## config.mk

```make
export PLATFORM = ihp-sg13g2
export DESIGN_NAME = serial_addsub_alu_flat
export DESIGN_NICKNAME = d
export VERILOG_FILES = /design/src/rtl/serial_addsub_alu_if.sv /design/src/rtl/serial_addsub_alu.sv /design/src/flat_wrapper.sv
export SDC_FILE = /design/constraint.sdc
export NUM_CORES = 1
export LEC_CHECK = 0
export BUFFER_PORTS_ARGS = -buffer_cell sg13g2_buf_2
export CAP_MARGIN = 0
export CORE_MARGIN = 20
export CORE_UTILIZATION = 53
export CTS_BUF_LIST = sg13g2_buf_4 sg13g2_buf_8
export DETAILED_ROUTE_END_ITERATION = 10
export PLACE_DENSITY = 0.88
export SLEW_MARGIN = 20
export SYNTH_ARGS = -nofsm -noshare
export SYNTH_HDL_FRONTEND = slang
export SYNTH_SLANG_ARGS = --single-unit
```

## constraint.sdc

```tcl
create_clock -name clk -period 3.4 [get_ports clk]
set_input_delay 0.51 -clock clk [delete_from_list [all_inputs] [get_ports clk]]
set_output_delay 0.51 -clock clk [all_outputs]
set_load 0.01 [all_outputs]
```

## src/rtl/serial_addsub_alu_if.sv

```systemverilog
// serial_addsub_alu_if: ALU request/result bundle (start, op, a, b in; ready, done, s, of, eq, cary out)
interface serial_addsub_alu_if #(parameter int WIDTH = 32);
  logic start;
  logic op;
  logic [WIDTH-1:0] a;
  logic [WIDTH-1:0] b;
  logic ready;
  logic done;
  logic [WIDTH-1:0] s;
  logic of;
  logic eq;
  logic cary;
  modport master (output start, op, a, b, input ready, done, s, of, eq, cary);
  modport slave (input start, op, a, b, output ready, done, s, of, eq, cary);
endinterface

```

## src/rtl/serial_addsub_alu.sv

```systemverilog
// serial_addsub_alu: chunk-serial add/sub ALU, LSB chunk first; ports clk, rst (sync, active-high), bus (slave: start/op/a/b -> ready/done/s/of/eq/cary)
module serial_addsub_alu #(
  parameter int WIDTH = 32,
  parameter int CHUNK = 8
) (
  input logic clk,
  input logic rst,
  serial_addsub_alu_if.slave bus
);
  localparam int NCHUNK = WIDTH / CHUNK;
  localparam int KW = NCHUNK > 1 ? $clog2(NCHUNK) : 1;
  localparam logic [0:0] IDLE = 1'b0;
  localparam logic [0:0] RUN = 1'b1;
  logic [0:0] state;
  logic [WIDTH-1:0] ra, rb, acc, res;
  logic [KW-1:0] k;
  logic carry, zacc, op_r, a_msb, b_msb, last, ovf;
  logic [CHUNK:0] csum;
  always_comb begin
    csum = {1'b0, ra[CHUNK-1:0]} + {1'b0, rb[CHUNK-1:0]} + {{CHUNK{1'b0}}, carry};
    res = WIDTH'({csum[CHUNK-1:0], acc} >> CHUNK);
    last = k == KW'(NCHUNK - 1);
    ovf = (op_r ? a_msb != b_msb : a_msb == b_msb) && res[WIDTH-1] != a_msb;
  end
  assign bus.ready = state == IDLE;
  always_ff @(posedge clk) begin
    if (rst) begin
      state <= IDLE;
      ra <= '0;
      rb <= '0;
      acc <= '0;
      k <= '0;
      carry <= 1'b0;
      zacc <= 1'b0;
      op_r <= 1'b0;
      a_msb <= 1'b0;
      b_msb <= 1'b0;
      bus.done <= 1'b0;
      bus.s <= '0;
      bus.of <= 1'b0;
      bus.eq <= 1'b0;
      bus.cary <= 1'b0;
    end else begin
      bus.done <= 1'b0;
      if (state == IDLE) begin
        if (bus.start) begin
          ra <= bus.a;
          rb <= bus.op ? ~bus.b : bus.b;
          carry <= bus.op;
          op_r <= bus.op;
          a_msb <= bus.a[WIDTH-1];
          b_msb <= bus.b[WIDTH-1];
          k <= '0;
          zacc <= 1'b1;
          state <= RUN;
        end
      end else begin
        acc <= res;
        ra <= ra >> CHUNK;
        rb <= rb >> CHUNK;
        carry <= csum[CHUNK];
        zacc <= zacc && csum[CHUNK-1:0] == '0;
        k <= k + 1'b1;
        if (last) begin
          bus.s <= res;
          bus.of <= ovf;
          bus.eq <= zacc && csum[CHUNK-1:0] == '0;
          bus.cary <= csum[CHUNK];
          bus.done <= 1'b1;
          state <= IDLE;
        end
      end
    end
  end
endmodule

```

## src/flat_wrapper.sv

```systemverilog
// flat-port wrapper written by rule: the top's interface ports become plain ports
module serial_addsub_alu_flat 
#(
  parameter int WIDTH = 32,
  parameter int CHUNK = 8
)
  (clk, rst, bus_start, bus_op, bus_a, bus_b, bus_ready, bus_done, bus_s, bus_of, bus_eq, bus_cary);
  serial_addsub_alu_if #(.WIDTH(WIDTH)) bus_i ();
  input logic clk;
  input logic rst;
  input wire logic [$bits(bus_i.start)-1:0] bus_start;
  input wire logic [$bits(bus_i.op)-1:0] bus_op;
  input wire logic [$bits(bus_i.a)-1:0] bus_a;
  input wire logic [$bits(bus_i.b)-1:0] bus_b;
  output wire logic [$bits(bus_i.ready)-1:0] bus_ready;
  output wire logic [$bits(bus_i.done)-1:0] bus_done;
  output wire logic [$bits(bus_i.s)-1:0] bus_s;
  output wire logic [$bits(bus_i.of)-1:0] bus_of;
  output wire logic [$bits(bus_i.eq)-1:0] bus_eq;
  output wire logic [$bits(bus_i.cary)-1:0] bus_cary;
  assign bus_i.start = bus_start;
  assign bus_i.op = bus_op;
  assign bus_i.a = bus_a;
  assign bus_i.b = bus_b;
  assign bus_ready = bus_i.ready;
  assign bus_done = bus_i.done;
  assign bus_s = bus_i.s;
  assign bus_of = bus_i.of;
  assign bus_eq = bus_i.eq;
  assign bus_cary = bus_i.cary;
  serial_addsub_alu #(.WIDTH(WIDTH), .CHUNK(CHUNK)) u_core (.clk(clk), .rst(rst), .bus(bus_i));
endmodule
```

==> results.md, run 1 <==
- The run finished, with violations left.
- The checks that failed: max-fanout violations.
- Port buffering added 104 buffers.
- By area the synthesized netlist is led by dfrbpq_1, nand2_1, a21oi_1.
- The initial utilization of the core area, before any placement, comes to 54.9%.
- The number of setup buffers added after CTS is 0.
- The synthesis-to-layout area growth is 25.0%.
- The first global-routing pass estimated 38.1 mm of wire.
- The number of iterations in the first detailed-routing pass is 4.
- The number of well taps is 0.
- The setup TNS after final layout is 0 ps.
- The clock tree synthesis step divided the H-tree into 5 levels.
- The cell taking the most area after synthesis is dfrbpq_1.
- The cell area that synthesis handed to floorplanning was 0.0123 sq mm.
- 105 I/O pins were placed.
- The number of slew-limit violations in the final report is 0.
- IR analysis of the VDD net gives a maximum drop of 0.00372 V.
- The floorplan core area is 0.0224 sq mm.
- Counting every sink on the clock net gives 132.
- Clock tree synthesis inserted a total of 49 buffers.
- The portion of synthesized cell area occupied by the leading cell type is 52.7%.
- Summed over all layers, the routed wires come to 24.1 mm.
- The worst clock skew is about 7.0 ps.
- In this run, post-CTS repair resized a total of 0 instances.
- The floorplan step set the die height to 192 microns.
- The number of cells produced by synthesis is between 700 and 800.
- Wire segments on Metal3 add up to 9.79 mm in the final route.
- Setup violations remaining at the end of the flow were counted as 0.
- The initialized floorplan defines 39 standard-cell rows.
- The number of global-route vias before repair is around 5,800.
- The cts-stage hold buffer count is 0.
- The total power density per cell area is 264 mW/mm^2.
- The initial antenna violation count was 0.
- The worst-margin pin slew is 287 ps.
- The critical path is of the reg -> reg type.
- The TritonCTS clock tree is done.
- The commonest cells after synthesis are nand2_1, dfrbpq_1, a21oi_1.
- The global-route usage over all layers is 8.97%.
- The average instance in the mapped netlist occupies 15.8 sq um.
- For the worst setup path, the data required time is roughly 3600 ps.
- Summed over all cells, the static leakage comes to about 530 nW.
- The overall overflow remaining after global route is 0.
- The congestion estimate from routability-driven global placement came to between 0.5 and 0.6.
- The peak clock frequency supported by timing is 578 MHz.
- The number of cells in the design after placement is slightly above 1,000.
- The via density per instance is 5.37.
- The width of the chip is between 150 and 200 microns.
- Summed over all nets, wire length on Metal4 after detailed routing comes to roughly 790 microns.
- STA classifies the critical path startpoint as a flop.
- The hold violation count in the final report is 0.
- The worst hold path belongs to the class reg -> reg.
- The cell at the root of the clock tree is buf_8.
- The total die area is about 0.037 sq mm.
- For this run, design rule violations remaining after detail routing come to 0.
- The highest net fanout along the worst path is 6.
- The fill cell total of the finished layout is 1,060.
- The number of max-fanout violations in the final report came to 1.
- The longest clock path from root to sink contains 3 buffers.
- The post-synthesis sequential area ratio is a little over half.
- Of the available clock period, the critical path in the final layout requires roughly half.
- The number of antenna diodes in the final layout is 0.
- Setup repair after global routing left no endpoint under its margin.
- The library cell with the highest instance count after synthesis is nand2_1.
- Detailed routing inserted a total of roughly 5,800 vias.
- The number of distinct library cells after synthesis is 29.
- For the worst setup path, the data arrival time is 1890 ps.
- For this block, the initial DRC count from the detailed router was 298.
- The synthesized design contains 132 register bits.
- For this block, wires on Metal2 add up to between 10 and 15 mm.
- The layout cell share with drive strength beyond 1 is 14.8%.
- For this run, the number of Yosys warnings is 1.
- The design draws 4.05 mW.
- The number of routed nets with antenna violations is 0.
- The most used flip-flop cell after synthesis is dfrbpq_1.
- Subtracting the final worst setup slack from the clock period gives roughly 1700 ps.
- The worst-skew pair later-pin latency is 300 ps.
- The clock slew at the register clock pins of the worst setup and hold paths is ~20 ps.
- STA classifies the critical path endpoint as a flop.
- After detailed routing, the average wire length per cell comes to 22.4 microns.
- The worst pin sits at a relative slew slack of 88.6%.
- Max-cap violations in this run came to 0.
- After the flow finishes, the layout carries non-filler instances totaling 1,073.
- The final layout contains ~1,100 nets.
- The largest net degree at the start of global routing is 17.
- The HPWL after detailed placement is around 18 mm.
==> metrics by stage <==
step	hold WS [ps]	utilization (%)	setup WS, ps	area, sq um
final	292	68.6	1670	15300
after global routing	307	68.6	1590	15300
after CTS	293	68.6	1720	15300
after detailed placement	281	63.3	1560	14200
after global placement	283	63.3	1650	14200
after floorplan	273	-	1850	13200
==> final timing paths <==
kind / from / endpoint / slack, ps / depth (start not counted)
worst max-delay path: u_core.rb[5]$_SDFFE_PP0P_ / u_core.zacc$_SDFFE_PP0P_ / 1670 / 8
worst min-delay path: u_core.acc[13]$_SDFFE_PP0P_ / u_core.bus.s[5]$_SDFFE_PP0P_ / 290 / 2
worst max register to register: u_core.rb[5]$_SDFFE_PP0P_ / u_core.zacc$_SDFFE_PP0P_ / 1670 / 8
worst min register to register: u_core.acc[13]$_SDFFE_PP0P_ / u_core.bus.s[5]$_SDFFE_PP0P_ / 290 / 2
==> worst max-delay path, cell delays in order (launching register included) <==
cell	delay, ps
dfrbpq_1	280
xnor2_1	190
nor4_2	200
and3_1	160
a221oi_1	60
xnor2_1	240
nor4_2	210
nand3_1	120
a221oi_1	130
==> flip-flops by register name (all words and copies together) (netlist names) <==
signal and cells:
u_core.rb 32, u_core.bus.cary 1, u_core.bus.done 1, u_core.k 2
u_core.op_r 1, u_core.zacc 1, u_core.state 1, u_core.a_msb 1
u_core.acc 24, u_core.carry 1, u_core.b_msb 1, u_core.ra 32
u_core.bus.eq 1, u_core.bus.s 32, u_core.bus.of 1
==> power breakdown <==
group          switching, mW  internal [mW]
Clock                  0.499           1.05
Combinational          0.159          0.113
Sequential            0.0369           2.18
==> area by class of cell <==
| class | count | area [sq um] | share of cell area (%) |
|---|---|---|---|
| Multi-Input combinational cell | 569 | 5210 | 34.0 |
| Timing Repair Buffer | 179 | 1490 | 9.70 |
| Sequential cell | 132 | 6470 | 42.1 |
| Tie cell | 132 | 958 | 6.24 |
| Clock inverter | 4 | 21.8 | 0.142 |
| Clock buffer | 49 | 1160 | 7.53 |
| Inverter | 8 | 43.5 | 0.284 |
==> layout by cell type (no fill, tap or decap) <==
cell and count:
nand2_1 190, dfrbpq_1 132, tiehi 132, a21oi_1 123
buf_2 104, nor2_1 90, buf_1 75, buf_8 49
xnor2_1 44, o21ai_1 43, mux2_1 21, inv_1 12
nand2b_1 12, xor2_1 7, a22oi_1 6, nor3_1 6
a221oi_1 4, nor2b_1 4, or2_1 3, nand3_1 3
and2_1 3, a21oi_2 2, and3_1 2, nor4_2 2
or2_2 1, a21o_2 1, nor4_1 1, nand4_1 1
==> metal layers <==
metal	GRT usage (%)	part of all wire, %	up-vias
Metal5	0	0	-
Metal3	13.0	41	151
Metal1	-	-	3122
Metal4	0.280	3.3	0
Metal2	23.8	56	2489
==> cells by family (layout without fill, tap and decap cells) <==
| family | Yosys count | count (layout) | synth area share (%) |
|---|---|---|---|
| xor gates and xnor gates | 51 | 51 | 6.03 |
| AOI/OAI and AO/OA | 179 | 179 | 13.6 |
| DFF | 132 | 132 | 52.7 |
| and+or+nand+nor | 318 | 318 | 19.7 |
| buffers and inverters | 74 | 240 | 4.82 |
| muxes | 21 | 21 | 3.10 |
| other | 1 | 132 | 0.0591 |
Note: power is estimated with default switching activity, not from simulation.
==> run 2: changes to the inputs <==
==> constraint.sdc (replaced) <==
create_clock -name clk -period 1.6 [get_ports clk]
set_input_delay 0.24 -clock clk [delete_from_list [all_inputs] [get_ports clk]]
set_output_delay 0.24 -clock clk [all_outputs]
set_load 0.01 [all_outputs]
==> results.md, run 2 (synthesized netlist as in run 1, its figures left out) <==
- The flow ran to the end, but the final reports show violations.
- The checks that failed: max-fanout violations.
- The critical-path cell with the highest stage delay is dfrbpq_1.
- The share of the cycle needed by the critical path after routing is 93.1%.
- Together, buffers and inverters on the worst path number 1.
- The number of well taps is 0.
- IR analysis of the VDD net gives a maximum drop of between 0.007 and 0.008 V.
- The number of violations reported at the end of detailed-routing iteration 0 is 328.
- The top cell types in the final layout, fill and taps aside, are nand2_1, tiehi, dfrbpq_1, a21oi_1, buf_2.
- After clock tree synthesis, the clock-pin slew on the worst setup and hold paths is 30 ps.
- Timing would allow up to 671 MHz.
- The buffer levels on the longest clock path is 3.
- The per-cell routed wire length is 22.4 microns.
- The total number of vias is 5,886.
- The synthesis-to-layout area growth is 25.7%.
- The worst-margin pin slew is roughly 280 ps.
- The routability congestion estimate from global placement is 0.538.
- The placed instances occupy a cell area of 0.0142 sq mm.
- The kind of end point of the critical path is a flop.
- STA classifies the critical path startpoint as a flop.
- The initial antenna violation count is 0.
- Prior to clock tree synthesis, the placed netlist has a worst setup slack of roughly 100 ps.
- 0 antenna diodes ended up in the layout.
- For this configuration, the core starts out at a cell density of 54.9%.
- The longest individual stage delay on the worst path is 220 ps.
- Cells with a size suffix above 1 make up 15.2% of the layout.
- Headroom to the max-slew limit came out at 88.8%.
- The critical path is of the reg -> reg type.
- The hold violation count in the final report came to 0.
- The number of slew-limit violations in the final report came to 0.
- The number of global-route vias before repair is 5,795.
- For the worst-skew pair, the clock arrives at the later sink with an insertion delay of 300 ps.
- The row count is 39.
- The final routed DRC violation total is 0.
- The total overflow left after global routing is 0.
- The max capacitance violation total is 0.
- The floorplan step defined a core boundary enclosing about 0.022 sq mm.
- The setup TNS after final layout is 0 ps.
- Cells fill 69.0% of the core in the end.
- The tree is rooted in a buf_8.
- The finished cells cover 0.0154 sq mm.
- At the end of the flow, the number of nets in the layout was 1,148.
- Counting every sink on the clock net gives 132.
- Port buffering added between 100 and 150 buffers.
- The static leakage is 528 nW.
- Data arrives at the worst endpoint at 1660 ps.
- In this run the count of I/O pins placed on the die edge is 105.
- The largest registers in the layout are u_core.bus.s: 32 flops, u_core.ra: 32 flops, u_core.rb: 32 flops.
- The die covers between 0.03 and 0.04 sq mm.
- Setup repair after global routing left no endpoint under its margin.
- Setup violations remaining at the end of the flow were counted as 0.
- The clock arrives with 8.26 ps of skew.
- The number of clock buffers inserted by TritonCTS is 49.
- The largest net degree at the start of global routing is 17.
- Summed over all layers, the routed wires come to around 24 mm.
- Dividing total power by cell area gives a power density of 558 mW/mm^2.
- The endpoint required time on the critical path is 1770 ps.
- The highest net fanout along the worst path is 6.
- Walking the worst path, the cells encountered are a21o_2 > nand3_1 > buf_1 > a21oi_2 > a221oi_1 > xnor2_1 > nor4_2 > nand4_1 > a21oi_1.
- The number of H-tree branching levels is 5.
- The via density per instance is 5.44.
- The leading cell type in the layout, fill and taps excluded is nand2_1.
- Detailed placement ended at an HPWL of around 19 mm.
- The number of routed nets with antenna violations is 0.
- The TritonCTS clock tree is done.
- The number of iterations in the first detailed-routing pass is 4.
- The cell type group with the largest total delay on the critical path is compound AO/OA/AOI/OAI gates.
- The min-delay analysis places its worst path in the category in -> reg.
- The number of max-fanout violations in the final report is 1.
- Once routing completed, OpenROAD measured the worst setup slack at between 100 and 150 ps.
- The first global-routing pass estimated 38.0 mm of wire.
- The die is around 190 microns tall.
- The width of the chip is 192 microns.
- The final critical path time including I/O delays and setup is 1490 ps.
- Global routing used 8.95% of the available tracks across all layers.
- Total power for the finished layout comes to 8.62 mW.
-- run 2: per-layer routing --
metal	vias to the layer above	global-route usage, %	routed length [microns]
Metal1	3134	-	-
Metal2	2620	23.9	13400
Metal3	132	12.9	9930
Metal4	0	0.305	869
Metal5	-	0	0
-- run 2: cell type report --
class | instances | area [sq um]
Clock buffer | 49 | 1160
Clock inverter | 4 | 21.8
Fill cell | 1022 | 6930
Inverter | 8 | 43.5
Multi-Input combinational cell | 569 | 5210
Sequential cell | 132 | 6470
Tie cell | 132 | 958
Timing Repair Buffer | 188 | 1570
-- run 2: stage by stage --
step / hold slack, ps / cells
finish: 114 / 1082
global route: 84.1 / 1082
CTS: 97.6 / 1081
detailed placement: 287 / 1028
global placement: 284 / 1028
floorplan: 273 / 907
-- run 2: report_power, final --
part,internal [mW],switching (mW),total [mW]
clock,2.24,1.06,3.30
sequential,4.64,0.0763,4.72
combinational,0.246,0.353,0.599
-- run 2: what timing repair did --
action | 4_1_cts | 5_1_grt
setup endpoints to repair | 0 | 3
resized for setup | 0 | 2
hold buffers | 0 | 0
setup buffers | 0 | 1
-- run 2: worst paths after layout --
kind,from,end,slack (ps),cells past startpoint
worst max-delay path,u_core.carry$_SDFFE_PP0P_,u_core.bus.eq$_SDFFE_PP0P_,110,9
worst min register to register,u_core.acc[14]$_SDFFE_PP0P_,u_core.bus.s[6]$_SDFFE_PP0P_,300,2
worst min-delay path,bus_a[26],u_core.ra[26]$_SDFFE_PP0P_,110,3
worst max register to register,u_core.carry$_SDFFE_PP0P_,u_core.bus.eq$_SDFFE_PP0P_,110,9
-- run 2: worst register-to-register path, delay by kind of cell (launching register included) --
| kind | cells | stage delay, ps |
|---|---|---|
| compound gates | 4 | 540 |
| simple gates | 3 | 380 |
| flops | 1 | 220 |
| xor+xnor | 1 | 130 |
| buf+inv | 1 | 100 |
==> run 3: changes to the inputs <==
--- a/config.mk
+++ b/config.mk
@@ -8,10 +8,10 @@
 export BUFFER_PORTS_ARGS = -buffer_cell sg13g2_buf_2
 export CAP_MARGIN = 0
 export CORE_MARGIN = 20
-export CORE_UTILIZATION = 53
+export CORE_UTILIZATION = 55
 export CTS_BUF_LIST = sg13g2_buf_4 sg13g2_buf_8
 export DETAILED_ROUTE_END_ITERATION = 10
-export PLACE_DENSITY = 0.88
+export PLACE_DENSITY = 0.91
 export SLEW_MARGIN = 20
 export SYNTH_ARGS = -nofsm -noshare
 export SYNTH_HDL_FRONTEND = slang
==> results.md, run 3 (synthesized netlist as in run 1, its figures left out) <==
- For the pin with the worst max-slew slack, the measured transition is 343 ps.
- The largest net degree at the start of global routing is 17.
- The slowest stage of the critical path belongs to the cell a221oi_1.
- The slack of the worst reg-to-reg path is ~1.1 ps.
- The worst clock skew is between 7 and 8 ps.
- The cell type group with the largest total delay on the critical path is simple AND/OR/NAND/NOR gates.
- The fraction of power consumed by combinational cells is just over 7%.
- The peak clock frequency supported by timing is 625 MHz.
- The per-cell routed wire length is about 24 microns.
- The fraction of Metal4 tracks used by global routing is less than 1%.
- The worst-case headroom to the max-slew limit is about 86%.
- The number of cells traversed by the worst register-to-register path is 9.
- The worst path buffer plus inverter count is 1.
- The largest registers in the layout are u_core.bus.s: 32 flops, u_core.ra: 32 flops, u_core.rb: 32 flops.
- The detailed router placed between 6,000 and 7,000 vias in this run.
- Across every metal layer, demand over resource in global routing totals 9.75%.
- The static leakage is 472 nW.
- The internal power contribution is 7.13 mW.
- Detailed placement finished with a half-perimeter wire length of 18.9 mm.
- For this run the aggregate overflow at the end of global routing stands at 0.
- The clock sink count is 132.
- The initial cell density of the core is 57.4%.
- Clock-pin slew was measured on the worst setup and hold paths at 20 ps.
- From bottom edge to top edge, the die measures 189 microns.
- The launch point of the worst hold path is bus_a[30].
- From left edge to right edge, the die measures 189 microns.
- The number of H-tree branching levels is 5.
- The clock passes through at most 3 buffers.
- The worst hold path was traced through 3 stages.
- The total die area is 0.0359 sq mm.
- The share of the cycle needed by the critical path after routing is 99.9%.
- The initial antenna violation count came to 0.
- The number of max-fanout violations in the final report is 1.
- The switching component of the power is ~1.6 mW.
- After floorplanning, the core was sized to cover between 0.02 and 0.025 sq mm.
- The Metal2 usage is 26.4%.
- The first TritonRoute pass finished after 5 iterations.
- The number of slew-limit violations in the final report is 0.
- The end point of the worst hold path is u_core.ra[30]$_SDFFE_PP0P_.
- The number of clock buffers added by TritonCTS is 49.
- The leading cell type in the layout, fill and taps excluded is nand2_1.
- The via density per instance is 5.69.
- The congestion estimate from routability-driven global placement came to around 0.53.
- IR analysis of the VDD net gives a maximum drop of approximately 0.0095 V.
- The portion of total power attributed to the clock network is 38.6%.
- The final setup violation count is 0.
- The worst hold path class is in -> reg.
- Setup total negative slack on the finished layout was measured at 0 ps.
- The Metal3 track demand over resource in global routing is 13.5%.
- The library cells used most frequently in the layout, excluding fill and tap cells, are nand2_1, tiehi, dfrbpq_1, a21oi_1, buf_2.
- The row count is 38.
- The final layout contains routed wiring with a total length of 26.6 mm.
- After detailed routing, the number of remaining DRC violations is 0.
- The power consumption is 8.69 mW.
- The synthesis-to-layout area growth is 26.1%.
- The switching portion of total power is 17.9%.
- In the final layout, the share of cells above drive strength 1 is about 15%.
- In this run the power density over the cells is 561 mW/mm^2.
- The hold violation count in the final report is 0.
- The first global-routing pass estimated 40.6 mm of wire.
- The max capacitance violation total is 0.
- In this run the worst path has a maximum fanout of 6.
- The design received a total of 0 well taps at floorplan.
- The sequential fraction of design power is 54.3%.
- After filler insertion, the fill cell instance count of the layout stands at ~900.
- The number of violations reported at the end of detailed-routing iteration 0 is 420.
- The tightest hold path in the finished design has a slack of roughly 110 ps.
- The flow ran to the end, but the final reports show violations.
- The count of input and output buffers is 104.
- The critical path class is reg -> reg.
- The worst setup path is captured at a flop.
- The number of global-route vias before repair was roughly 6,000.
- The worst flop-to-flop path startpoint is u_core.ra[0]$_SDFFE_PP0P_.
- The worst-skew pair later-pin latency is 300 ps.
- The longest individual stage delay on the worst path is 230 ps.
- For the worst setup path, the data arrival time is 1770 ps.
- At the worst endpoint, the required time is 1780 ps.
- The critical path goes through or2_2 > nand3_1 > a21oi_2 > a221oi_1 > xnor2_1 > nor4_2 > buf_1 > nand4_1 > a21oi_1.
- The final critical path time including I/O delays and setup is 1600 ps.
- The startpoint type of the worst setup path is a flop.
- The detail route stage leaves a number of antenna-violating nets equal to 0.
- The checks that failed: max-fanout violations.
- 105 I/O pins were placed.
- The number of antenna diodes in the final layout is 0.
- The TritonCTS clock tree is done.
- At the end of the flow, the number of nets in the layout was 1,156.
- The cell at the root of the clock tree is buf_8.
- The worst register-to-register path ends at u_core.bus.eq$_SDFFE_PP0P_.
- The most used routing layer in global routing is Metal2.
[run 3: cell count changes in the layout (fill, tap and decap cells not counted)]
cell,change
dfrbpq_1,-4
dfrbpq_2,+4
buf_1,+9
buf_8,-1
[run 3: repair_timing]
action / in CTS / in global routing
setup buffers: 0 / 7
endpoints found under the setup margin: 0 / 3
gates resized for setup: 0 / 7
hold buffers: 0 / 0
[run 3: layout make-up]
cell class              count  area, sq um  share of cell area (%)
repair buffers            196         1620                    10.4
flip-flops and latches    132         6480                    41.8
clock inverters             4         21.8                   0.141
inverters                   8         43.5                   0.281
tie cells                 132          958                    6.19
clock buffers              49         1160                    7.47
multi-input cells         569         5210                    33.6
[run 3: how the worst max path moves through the flow]
stage | startpoint | endpoint | slack [ps] | cells after the start
6_report | u_core.ra[0]$_SDFFE_PP0P_ | u_core.bus.eq$_SDFFE_PP0P_ | 1 | 9
5_1_grt | u_core.ra[0]$_SDFFE_PP0P_ | u_core.zacc$_SDFFE_PP0P_ | -110 | 8
4_1_cts | u_core.rb[0]$_SDFFE_PP0P_ | u_core.bus.of$_SDFFE_PP0P_ | 0.07 | 9
3_5_place_dp | u_core.rb[0]$_SDFFE_PP0P_ | u_core.zacc$_SDFFE_PP0P_ | 30 | 8
3_3_place_gp | u_core.rb[0]$_SDFFE_PP0P_ | u_core.zacc$_SDFFE_PP0P_ | 160 | 8
2_1_floorplan | u_core.rb[0]$_SDFFE_PP0P_ | u_core.zacc$_SDFFE_PP0P_ | 170 | 9
[run 3: worst register-to-register path: cells and delay by family, from the launching register on]
family | cells | stage delay, ps
buf+inv | 1 | 120
simple gates | 4 | 570
compound gates | 3 | 400
xor+xnor | 1 | 190
flops | 1 | 200
[run 3: per-stage QoR]
| step | utilization (%) | instance area [sq um] | std cells | worst slack [ps] |
|---|---|---|---|---|
| 2_1_floorplan | - | 13200 | 907 | 170 |
| 3_3_place_gp | 66.6 | 14200 | 1030 | 161 |
| 3_5_place_dp | 66.6 | 14200 | 1030 | 25.9 |
| 4_1_cts | 72.1 | 15400 | 1083 | 0.0676 |
| 5_1_grt | 72.4 | 15500 | 1090 | -109 |
| 6_report | 72.4 | 15500 | 1090 | 1.15 |
[run 3: power groups by stage]
stage	logic [mW]	registers (mW)	clock network (mW)
3_3_place_gp	0.556	4.74	0
2_1_floorplan	0.433	4.71	0
5_1_grt	0.685	4.73	3.52
4_1_cts	0.592	4.72	3.36
3_5_place_dp	0.577	4.75	0
6_report	0.617	4.72	3.35
[run 3: per-layer routing]
metal / share of wire (%) / routed length [microns] / vias up
Metal3: 39 / 10500 / 274
Metal4: 6.2 / 1660 / 2
Metal5: 0.030 / 8 / -
Metal1: - / - / 3147
Metal2: 54 / 14500 / 2778
